==> src/rtl/register_rename_stage.sv <==
// Register rename stage: 32-entry RAT plus circular free list of PHYS_REGS-32 physical registers.
// Optional macro RENAME_X0_BYPASS_EN: in_rd==0 never allocates and keeps RAT[0] fixed.
module register_rename_stage #(
    parameter int PHYS_REGS = 64,
    localparam int PW = $clog2(PHYS_REGS)
) (
    input  logic          clk,
    input  logic          reset,
    input  logic          in_valid,
    output logic          in_ready,
    input  logic [4:0]    in_rs1,
    input  logic [4:0]    in_rs2,
    input  logic [4:0]    in_rd,
    input  logic          in_rd_wen,
    output logic          out_valid,
    input  logic          out_ready,
    output logic [PW-1:0] out_prs1,
    output logic [PW-1:0] out_prs2,
    output logic [PW-1:0] out_prd,
    output logic [PW-1:0] out_old_prd,
    output logic          out_rd_wen,
    input  logic          free_valid,
    input  logic [PW-1:0] free_preg,
    output logic [PW-1:0] free_count
);

    localparam int DEPTH = PHYS_REGS - 32;
    localparam int PTRW  = (DEPTH > 1) ? $clog2(DEPTH) : 1;
    localparam logic [PW-1:0]   DEPTH_C = PW'(DEPTH);
    localparam logic [PTRW-1:0] LAST_C  = PTRW'(DEPTH - 1);

    logic [PW-1:0]   r_rat [32];
    logic [PW-1:0]   r_fl  [DEPTH];
    logic [PTRW-1:0] r_head;
    logic [PTRW-1:0] r_tail;
    logic [PW-1:0]   r_count;

    logic            r_out_valid;
    logic [PW-1:0]   r_out_prs1;
    logic [PW-1:0]   r_out_prs2;
    logic [PW-1:0]   r_out_prd;
    logic [PW-1:0]   r_out_old_prd;
    logic            r_out_rd_wen;

    logic            w_alloc_needed;
    logic            w_out_load;
    logic            w_accept;
    logic            w_alloc;
    logic            w_push;
    logic [PW-1:0]   w_head_preg;

    function automatic logic [PTRW-1:0] ptr_inc(input logic [PTRW-1:0] p);
        return (p == LAST_C) ? '0 : p + 1'b1;
    endfunction

`ifdef RENAME_X0_BYPASS_EN
    assign w_alloc_needed = in_rd_wen && (in_rd != 5'd0);
`else
    assign w_alloc_needed = in_rd_wen;
`endif

    assign w_out_load  = !r_out_valid || out_ready;
    assign in_ready    = w_out_load && (!w_alloc_needed || (r_count != '0));
    assign w_accept    = in_valid && in_ready;
    assign w_alloc     = w_accept && w_alloc_needed;
    // A full list only takes a returned register when an allocation frees a slot the same edge.
    assign w_push      = free_valid && ((r_count != DEPTH_C) || w_alloc);
    assign w_head_preg = r_fl[r_head];

    always_ff @(posedge clk) begin
        if (reset) begin
            for (int i = 0; i < 32; i++) begin
                r_rat[i] <= PW'(i);
            end
            for (int i = 0; i < DEPTH; i++) begin
                r_fl[i] <= PW'(32 + i);
            end
            r_head  <= '0;
            r_tail  <= '0;
            r_count <= DEPTH_C;
        end else begin
            if (w_alloc) begin
                r_rat[in_rd] <= w_head_preg;
                r_head       <= ptr_inc(r_head);
            end
            if (w_push) begin
                r_fl[r_tail] <= free_preg;
                r_tail       <= ptr_inc(r_tail);
            end
            case ({w_alloc, w_push})
                2'b10:   r_count <= r_count - 1'b1;
                2'b01:   r_count <= r_count + 1'b1;
                default: r_count <= r_count;
            endcase
        end
    end

    // Output register stage: sources read from the RAT before this instruction's own update.
    always_ff @(posedge clk) begin
        if (reset) begin
            r_out_valid   <= 1'b0;
            r_out_prs1    <= '0;
            r_out_prs2    <= '0;
            r_out_prd     <= '0;
            r_out_old_prd <= '0;
            r_out_rd_wen  <= 1'b0;
        end else if (w_out_load) begin
            r_out_valid <= w_accept;
            if (w_accept) begin
                r_out_prs1    <= r_rat[in_rs1];
                r_out_prs2    <= r_rat[in_rs2];
                r_out_prd     <= w_alloc ? w_head_preg : '0;
                r_out_old_prd <= r_rat[in_rd];
                r_out_rd_wen  <= w_alloc_needed;
            end
        end
    end

    assign out_valid   = r_out_valid;
    assign out_prs1    = r_out_prs1;
    assign out_prs2    = r_out_prs2;
    assign out_prd     = r_out_prd;
    assign out_old_prd = r_out_old_prd;
    assign out_rd_wen  = r_out_rd_wen;
    assign free_count  = r_count;

endmodule

==> config.mk <==
export PLATFORM = asap7
export DESIGN_NAME = register_rename_stage
export DESIGN_NICKNAME = d
export VERILOG_FILES = /design/src/rtl/register_rename_stage.sv
export SDC_FILE = /design/constraint.sdc
export NUM_CORES = 1
export LEC_CHECK = 0
export BUFFER_PORTS_ARGS = -buffer_cell BUFx2_ASAP7_75t_R
export CORE_ASPECT_RATIO = 0.6
export CORE_MARGIN = 1
export CORE_UTILIZATION = 55
export CORNER = BC
export CTS_CLUSTER_SIZE = 40
export DETAILED_ROUTE_END_ITERATION = 10
export PLACE_DENSITY = 0.73
export SKIP_LAST_GASP = 1
export SYNTH_ARGS = -nofsm -noshare
export SYNTH_HDL_FRONTEND = slang
export SYNTH_SLANG_ARGS = --single-unit
==> constraint.sdc <==
# times in ps, capacitances in fF
create_clock -name clk -period 270 [get_ports clk]
set_input_delay 54 -clock clk [delete_from_list [all_inputs] [get_ports clk]]
set_output_delay 54 -clock clk [all_outputs]
set_load 5 [all_outputs]
### Word level (Yosys, flattened, before mapping)

Memory sizes are Yosys's and may differ from the RTL's. A register that Yosys moved wholly into a read port is not among the register bits.
Cells that the tools add are included.

* register bits: 24
* bits in writable memories: 384
* input port bits: 27
* output and inout bits: 33
* logic and storage cells: 51
* memories kept: 2

* add/subtract/negate cells: 4
* equality and inequality tests: 5
* multiplexer cells: 20
* reduce and logical (&&, ||, !) cells: 14

Memory list
* r_fl: depth 32, bits a word 6, rd ports 1, clocked after Yosys merged registers in 1, write ports 32, RTL line 33 `logic [PW-1:0] r_fl [DEPTH];`
* r_rat: depth 32, bits a word 6, rd ports 3, clocked after Yosys merged registers in 3, write ports 32, RTL line 32 `logic [PW-1:0] r_rat [32];`

Operators by type and width (number)
* 5-bit two-way mux: 6
* 6-bit two-way mux: 3
* 6-bit case mux with 2 select lines: 1
* 6-bit OR reduction: 2
* 5-bit by 1-bit adder with 5-bit output, second input constant: 2
* 5-bit == test, second input constant: 2
* 1-bit two-way mux: 10
* 6-bit by 1-bit adder with 6-bit output, second input constant: 1
* 6-bit != test, second input constant: 1
* 6-bit nonzero test: 1
* 6-bit by 1-bit subtractor with 6-bit output, second input constant: 1
* 1-bit logical AND: 4
* 1-bit logical OR: 3
* 2-bit by 1-bit == test with 1-bit output, second input constant: 1
* 2-bit == test, second input constant: 1
* 1-bit logical NOT: 2
* 2-bit AND reduction: 1
* 2-bit nonzero test: 1

### Depth between registers and ports, before layout

Gate-level depths: netlist (run 1).

* depth after elaboration: 12
* mapped depth: 10
* mapped depth without buffers: 9

### Least setup slack after synthesis (run 1)

Ideal clock, no wire load.

* kind: input -> register
* start: input port in_rd_wen
* end: register r_count[4], in the netlist free_count[4]
* library setup time: 15.0 ps
* arrival: 241.2 ps
* data required time: 255.0 ps
* setup slack: 13.8 ps
* stages on the path: 9
* buffers on the path: 1
* cell sequence: BUFx2 > INVx1 > OR3x2 > NAND2x1 > FAx1 > OR5x1 > AO21x1 > XNOR2x2 > AND2x2

* longest elaborated chain between the ends: 9
* elaborated cells on any way between the ends: 11
* those cells by class: eq/ne: 2; mux: 1; reduce/logical: 8

RTL lines
* start: declaration: RTL line 14 `input logic in_rd_wen,`
* 1-bit logical NOT: RTL line 63 `assign in_ready = w_out_load && (!w_alloc_needed || (r_count != '0));`
* 1-bit logical OR: RTL line 63
* 1-bit logical AND: RTL line 63
* 1-bit logical AND: RTL line 64 `assign w_accept = in_valid && in_ready;`
* 1-bit logical AND *: RTL line 65 `assign w_alloc = w_accept && w_alloc_needed;`
* 1-bit logical OR: RTL line 67 `assign w_push = free_valid && ((r_count != DEPTH_C) || w_alloc);`
* 1-bit logical AND: RTL line 67
* 2-bit by 1-bit == test with 1-bit output or 2-bit == test (tied branches): RTL line 90 `case ({w_alloc, w_push})`
* 6-bit case mux with 2 select lines or 2-bit nonzero test (tied branches)
* end signal: assignment: RTL line 91 `2'b10: r_count <= r_count - 1'b1;`
* end signal: assignment: RTL line 92 `2'b01: r_count <= r_count + 1'b1;`
* end signal: assignment: RTL line 93 `default: r_count <= r_count;`
* end: declaration: RTL line 36 `logic [PW-1:0] r_count;`

Mark *: on every way between the ends. The rest lies on a longest branch, timed or not.
A chain may end at the register's enable or synchronous reset.

==> flow_summary.toml, run 1 <==
[run_status]
status = "complete, but fails checks"
violations = "setup timing"

[detailed_routing]
wl_per_cell_um = 3.20
ant_nets = 0
drt_first_pass_iters = 6
drc = 0
num_vias = 30600
drt_iter0_drc = 805
drt-total-wl_um = 10700
vias_per_cell = 9.11

[sta]
fin_crit_ps = 292
worst_slew_pin_slew_ps = 276
setup-tns-final_ps = -2066
fin_skew_ps = 10.2
rsz0062_at_grt = "yes"
setup_viol = 194
relSlewSlack_pct = 13.9
hold_violations = 0
max_freq_mhz = 3430
fin_ws_ps = -21.5
drv_slew = 0
period_share_pct = 108

[layout]
ff_latch_area_um2 = 126
diodes = 0
fillers = 3431
design_area_um2 = 392
synthToLayoutAreaGrowth_pct = 5.85
nNetsFinal = 3183
multiInputGateArea_um2 = 207
drive_gt1_share_pct = 37.7

[setup_path]
cpPeakStageDelay_ps = 58
rrSetupSlack_ps = -22
crit_path_frequent_cell = "BUFx12f"
crit_path_end_kind = "register"
crit_path_start_kind = "register"
worstSetupPathType = "register to register"
ff2ff_path_depth = 9
rr_endpoint = "r_rat[8][4]"
critical_path.cell_chain = "BUFx12f, BUFx12f, NAND2x1, OA211x2, OR3x1, AO33x2, AO221x2, BUFx6f, OA21x2"
path_max_fanout = 12
crit_arrival_ps = 361
crit_slowest_cell = "DFFHQNx3"
required_ps = 340

[yosys]
async_flop_share_pct = 0
syn_nets = 3174
synth_top_area_cell = "DFFHQNx1"
synth_xor_area_share_pct = 0.303
syn_area_um2 = 370
netlist_top_cells_area = "DFFHQNx1, OA21x2, NAND2x1"
syn_inst = 3146
synth_comb_area_leader = "compound AO/OA/AOI/OAI gates"
ys_seq_elements = 431
ys.flop_type = "DFFHQNx1"
synth_fa_ha_area_share_pct = 0.0552
synth-simple-area-share_pct = 23.9
yosysWarnings = 1
synth_common_cells = "OA21x2, NAND2x1, DFFHQNx1"
ys_seq_area_share_pct = 34.0
yosys.cell_count.top_type = "OA21x2"
synth_cell_types = 42
syn_avg_cell_area_um2 = 0.118
synth_top_area_share_pct = 34.0
synth-compound-area-share_pct = 31.6

[place]
routabilityCongestion = 0.661
io_buffers = 59
place_area_um2 = 376
pre_cts_ws_ps = -6.18
place_hpwl_um = 7410

[clocking]
htree_num_levels = 1
cts_inserted_buffers = 22
clock-root-buffer = "BUFx8"
clock_sinks = 431
clockBufferDepth = 3
cts_tree = "done"
insertion_delay_ps = 76
clk_pin_slew_worst_paths_ps = 21

[power]
p_leak_nw = 292
ir_worst_vdd_mv = 6.55
power-per-cell-area_nw_per_um2 = 15300
power.total_w = 0.00599

[floorplan]
design.core.area_um2 = 668
start_util_pct = 55.4
die_area_um2 = 784
io_pins = 60
rows = 74
die_w_um = 35.5
die_h_um = 22.1

[global_route]
grt_max_degree = 130
grt-ovfl-total = 0
grt_pass1_wl_um = 15200
grt_usage_pct = 15.6
first_global_vias = 25600

[min_path]
whs_path_depth = 3
holdCritStartpoint = "reset"
hold_path_class = "input port to register"
hold_path_end = "r_tail[1]"

[run]
drv_cap = 0
-- timing repair --
action	4_1_cts	5_1_grt
endpoints found under the hold margin	1	0
setup buffers	5	8
hold buffers	1	0
gates cloned	9	13
gates resized for setup	17	27
endpoints found under the setup margin	59	194
pin swaps	0	5
-- cell type report --
cell class | count | area share [%]
inverters | 387 | 4.34
well taps | 186 | 1.38
repair buffers | 238 | 6.80
flip-flops and latches | 431 | 32.1
clock buffers | 31 | 2.43
multi-input cells | 2075 | 52.8
clock inverters | 7 | 0.149
-- metrics by stage --
step | hold WS (ps) | cells | utilization (%)
final | 13.5 | 3355 | 58.7
after global routing | 8.26 | 3355 | 58.7
after CTS | 4.47 | 3334 | 58.2
after detailed placement | 45.7 | 3281 | 56.3
after global placement | 45.4 | 3281 | 56.3
after floorplan | 44.4 | 3146 | -
-- worst max path at each step --
| stage | startpoint | end | slack (ps) |
|---|---|---|---|
| floorplan | in_rd_wen | free_count[4] | 14 |
| global placement | in_rd_wen | r_fl[17][2] | -1 |
| detailed placement | in_rd_wen | r_fl[17][3] | -6 |
| CTS | free_count[0] | in_ready | -6 |
| global route | register | r_rat[8][4] | -22 |
| finish | register | r_rat[8][4] | -22 |
-- cells in the final DEF (no fill, tap or decap), drive strengths merged, types with 78 or more instances in the layout --
cell and count:
AO21 210, AND3 98, BUF 269, OA21 455, NAND2 460, OA211 305
AND2 78, INV 394, OR3 251, DFFHQN 431
-- power breakdown --
group          internal (W)  switching [W]
Clock               0.00103       0.000901
Combinational      0.000644       0.000857
Sequential          0.00250      0.0000599
Total               0.00417        0.00182
-- cell families (layout without fill, tap and decap cells) --
logic type / Yosys count / in the layout
buffers and inverters: 640 / 663
and+or+nand+nor: 966 / 966
DFF: 431 / 431
AOI/OAI and AO/OA: 1101 / 1101
adders and majority gates: 1 / 1
xor gates and xnor gates: 7 / 7
-- sequential cells by signal (all words and copies together), names as in the netlist, named ones only --
name / flops
r_tail: 5
r_rat: 192
out_old_prd: 6
r_fl: 192
out_prd: 6
r_head: 5
free_count: 6
out_prs1: 6
out_rd_wen: 1
out_valid: 1
out_prs2: 6
-- per-layer routing --
layer  vias up  wire [um]  global-route usage, %
M1       10800          -                      -
M2       16300       3840                   39.9
M3        3207       4370                   26.8
M4         221       2360                   8.66
M5          10        172                   1.57
M6           0          4                      0
M7           -          0                      0
-- worst max-delay path: cells and delay by family (launching register included) --
| family | cells | cell delay, ps |
|---|---|---|
| AO/OA/AOI/OAI | 4 | 122 |
| flip-flops | 1 | 58 |
| buffers and inverters | 3 | 57 |
| AND/OR/NAND/NOR | 2 | 31 |
Power figures use the tool's default switching activity.
==> run 2, diff against run 1 <==
PLACE_DENSITY = default   (was 0.73)
PLACE_DENSITY_LB_ADDON = 0.08   (was default)
clock period = 320 ps   (was 270 ps; I/O delays follow)
==> flow_summary.toml, run 2 (synthesis gave the netlist of run 1 again) <==
[run_status]
status = "finished, final reports clean"

[place]
pre_cts_ws_ps = 21.9
place_hpwl_um = 7250
routabilityCongestion = 0.654
io_buffers = 59

[min_path]
hold_path_class = "input port to register"

[layout]
nNetsFinal = 3090
synthToLayoutAreaGrowth_pct = 2.21
multiInputGateArea_um2 = 207
ff_latch_area_um2 = 126
mostFrequentLayoutCells = "OA21x2, NAND2x1, DFFHQNx1"
fillers = 3483
drive_gt1_share_pct = 35.8
reg_top3 = "r_fl x192, r_rat x192"
final_common_cell = "OA21x2"
diodes = 0

[floorplan]
start_util_pct = 55.4
io_pins = 60
design.core.area_um2 = 668
rows = 74
die_h_um = 22.1
die_area_um2 = 784
die_w_um = 35.5

[power]
comb_power_share_pct = 23.2
ir_worst_vdd_mv = 7.07
power.total_w = 0.00481
clkPwrFrac_pct = 31.7
p_leak_nw = 273
switching_power_w = 0.00148
power-per-cell-area_nw_per_um2 = 12700
sw_frac_of_total_pct = 30.8
power.internal_w = 0.00333
p_seq_share_pct = 45.1

[setup_path]
crit_path_start_kind = "register"
path_max_fanout = 8
crit_arrival_ps = 240
crit_slowest_cell = "DFFHQNx1"
crit_path_end_kind = "output pin"
critical_path.cell_chain = "AND5x2, AND3x1, NOR2x1, BUFx2"
required_ps = 256
worstSetupPathType = "register to output pin"
cpPeakStageDelay_ps = 57

[global_route]
grt-ovfl-total = 0
grt_pass1_wl_um = 14800
first_global_vias = 24700
grt_usage_pct = 15.2
grt_max_degree = 81

[sta]
max_freq_mhz = 3290
relSlewSlack_pct = 41.5
drv_slew = 0
fin_skew_ps = 9.45
setup-tns-final_ps = 0
holdWs_ps = 13.0
rsz0062_at_grt = "no"
setup_viol = 0
worst_slew_pin_slew_ps = 187
fin_crit_ps = 304
hold_violations = 0
period_share_pct = 95.1
fin_ws_ps = 15.7

[clocking]
htree_num_levels = 1
ctsResizeCount = 0
cts_inserted_buffers = 22
clk_pin_slew_worst_paths_ps = 18
cts_hold_buf = 0
clock-root-buffer = "BUFx8"
clock_sinks = 431
cts_setup_buffers = 0
insertion_delay_ps = 76
clockBufferDepth = 3
cts_tree = "done"

[detailed_routing]
drt_first_pass_iters = 5
drt_iter0_drc = 896
wl_m2_um = 4080
drc = 0
vias_per_cell = 9.12
wl_m4_um = 1830
num_vias = 29800
wl_per_cell_um = 3.17
dr_wl_m3_um = 4220
drt-total-wl_um = 10300
ant_nets = 0

[run]
drv_cap = 0
## run 2: changes by cell type in the layout (fill, tap and decap cells not counted), moves of 3 or more
cell,delta
BUFx4f,-5
BUFx3,-30
BUFx24,-4
BUFx12f,-7
BUFx2,-3
BUFx12,+3
BUFx6f,-42
## run 2: final cells by class
cell class	instances	share of cell area [%]
flip-flops and latches	431	33.2
multi-input cells	2075	54.7
clock buffers	32	2.30
inverters	387	4.49
repair buffers	145	3.72
well taps	186	1.43
clock inverters	6	0.139
## run 2: power groups by stage
stage | logic, W | registers [W] | clock network [W]
after CTS | 0.00110 | 0.00218 | 0.00153
after detailed placement | 0.00110 | 0.00225 | 0
after global routing | 0.00115 | 0.00217 | 0.00158
after floorplan | 0.000938 | 0.00223 | 0
after global placement | 0.00109 | 0.00225 | 0
final | 0.00111 | 0.00217 | 0.00153
## run 2: stage by stage
step | std cells | util, % | cell area [um2]
5_1_grt | 3262 | 56.6 | 378
3_3_place_gp | 3224 | 55.3 | 369
3_5_place_dp | 3224 | 55.3 | 369
6_report | 3262 | 56.6 | 378
4_1_cts | 3262 | 56.6 | 378
2_1_floorplan | 3146 | - | 370
## run 2: path summary, 6_finish.rpt
kind	startpoint	to	slack [ps]	depth (start not counted)
worst max-delay path	free_count[2]	in_ready	16	4
worst min-delay path	out_ready	out_valid	13	3
worst max register to register	register	r_rat[31][1]	23	8
worst min register to register	out_rd_wen	out_rd_wen	45	2
## run 2: routing by layer
metal,vias to the layer above,share of wire [%],global-route usage [%]
M7,-,0,0
M6,0,0,0
M5,0,2.0,1.93
M4,214,18,6.87
M3,2633,41,26.0
M2,16300,39,40.2
M1,10600,-,-
## run 2: critical path: cells and delay by family, from the launching register on
kind,cells,cell delay [ps]
and+or+nand+nor,3,86
DFF,1,57
buffers and inverters,1,21
==> run 3, diff against run 2 <==
CTS_BUF_LIST = BUFx8_ASAP7_75t_R   (was default)
==> flow_summary.toml, run 3 (synthesis gave the netlist of run 1 again) <==
[run_status]
status = "finished, final reports clean"

[sta]
fin_skew_ps = 5.14
worst_slew_pin_slew_ps = 215
setup_viol = 0
max_freq_mhz = 3320
rsz0062_at_grt = "no"
setup-tns-final_ps = 0
drv_slew = 0
period_share_pct = 94.1
hold_violations = 0
relSlewSlack_pct = 32.9
fin_crit_ps = 301

[global_route]
grtUsagem2_pct = 40.7
grtUsagem4_pct = 6.97
grt_use_m3_pct = 25.9
busiest_layer = "M2"
grt-ovfl-total = 0
grt_usage_pct = 15.4
grt_pass1_wl_um = 14900
first_global_vias = 25000
grt_max_degree = 81

[power]
p_leak_nw = 274
sw_frac_of_total_pct = 30.4
switching_power_w = 0.00151
comb_power_share_pct = 22.6
ir_worst_vdd_mv = 4.97
p_seq_share_pct = 44.1
power.internal_w = 0.00344
clkPwrFrac_pct = 33.4
power-per-cell-area_nw_per_um2 = 13000

[setup_path]
cp_top_family = "compound AO/OA/AOI/OAI gates"
critPathBufInv = 3
crit_slowest_cell = "DFFHQNx3"
cpPeakStageDelay_ps = 67
required_ps = 383
crit_path_frequent_cell = "BUFx6f"
critical_path.cell_chain = "BUFx6f, BUFx6f, OA211x2, OR4x1, AO221x2, BUFx6f, OA21x2"
crit_path_end_kind = "register"
path_max_fanout = 36
crit_arrival_ps = 364
worstSetupPathType = "register to register"
crit_path_start_kind = "register"

[clocking]
insertion_delay_ps = 70
cts_inserted_buffers = 48
htree_num_levels = 2
cts_hold_buf = 0
cts_setup_buffers = 0
ctsResizeCount = 0
clock_sinks = 431
clk_pin_slew_worst_paths_ps = 12
clock-root-buffer = "BUFx8"
clockBufferDepth = 3
cts_tree = "done"

[min_path]
hold_path_class = "input port to register"

[floorplan]
start_util_pct = 55.4
die_h_um = 22.1
rows = 74
io_pins = 60
die_w_um = 35.5
design.core.area_um2 = 668
die_area_um2 = 784

[layout]
nNetsFinal = 3116
synthToLayoutAreaGrowth_pct = 3.02
drive_gt1_share_pct = 36.2
mostFrequentLayoutCells = "OA21x2, NAND2x1, DFFHQNx1"
layout.cells.non_filler = 3310
fillers = 3519
reg_top3 = "r_fl x192, r_rat x192"
final_common_cell = "OA21x2"
diodes = 0

[detailed_routing]
vias_per_cell = 9.07
drc = 0
drt-total-wl_um = 10400
drt_first_pass_iters = 6
num_vias = 30000
ant_nets = 0
wl_per_cell_um = 3.14
dr_wl_m3_um = 4230
wl_m4_um = 1800
wl_m2_um = 4160
drt_iter0_drc = 871

[place]
routabilityCongestion = 0.654
placed_cells = 3224
io_buffers = 59
place_hpwl_um = 7250

[run]
drv_cap = 0
-- run 3: final timing paths --
check	startpoint	to	slack [ps]	depth (start not counted)
min	out_ready	out_valid	19	3
max reg2reg	register	r_rat[30][1]	19	7
max	register	r_rat[30][1]	19	7
min reg2reg	out_rd_wen	out_rd_wen	45	2
-- run 3: power groups by stage --
stage	Sequential, W	Combinational (W)	Clock (W)
floorplan	0.00223	0.000938	0
global placement	0.00225	0.00109	0
detailed placement	0.00225	0.00110	0
CTS	0.00218	0.00110	0.00165
global route	0.00218	0.00115	0.00172
finish	0.00218	0.00112	0.00165
-- run 3: layout make-up --
cell class,count,area (um2),share of cell area [%]
multi-input cells,2075,207,54.3
flip-flops and latches,431,126,33.0
inverters,387,17.0,4.45
repair buffers,145,14.1,3.69
clock buffers,61,10.7,2.80
well taps,186,5.42,1.42
clock inverters,25,1.53,0.401
-- run 3: tightest hold or removal path, stage by stage --
cell and delay [ps]:
BUFx2 12, NOR2x1 8, AO21x1 15
-- run 3: through the flow --
stage / utilization, % / hold WS, ps / total power, W / setup slack, ps / area, um2
floorplan: - / 44.4 / 0.00317 / 53.8 / 370
global placement: 55.3 / 45.0 / 0.00334 / 24.8 / 369
detailed placement: 55.3 / 44.9 / 0.00335 / 21.9 / 369
CTS: 57.1 / 14.8 / 0.00494 / 18.2 / 381
global route: 57.1 / 16.7 / 0.00505 / 12.4 / 381
finish: 57.1 / 18.8 / 0.00495 / 19.0 / 381
-- run 3: per-layer routing --
layer  vias up  part of all wire, %
M1       10700                    -
M2       16400                   40
M3        2649                   41
M4         236                   17
M5           4                  2.1
M6           0                0.048
M7           -                    0
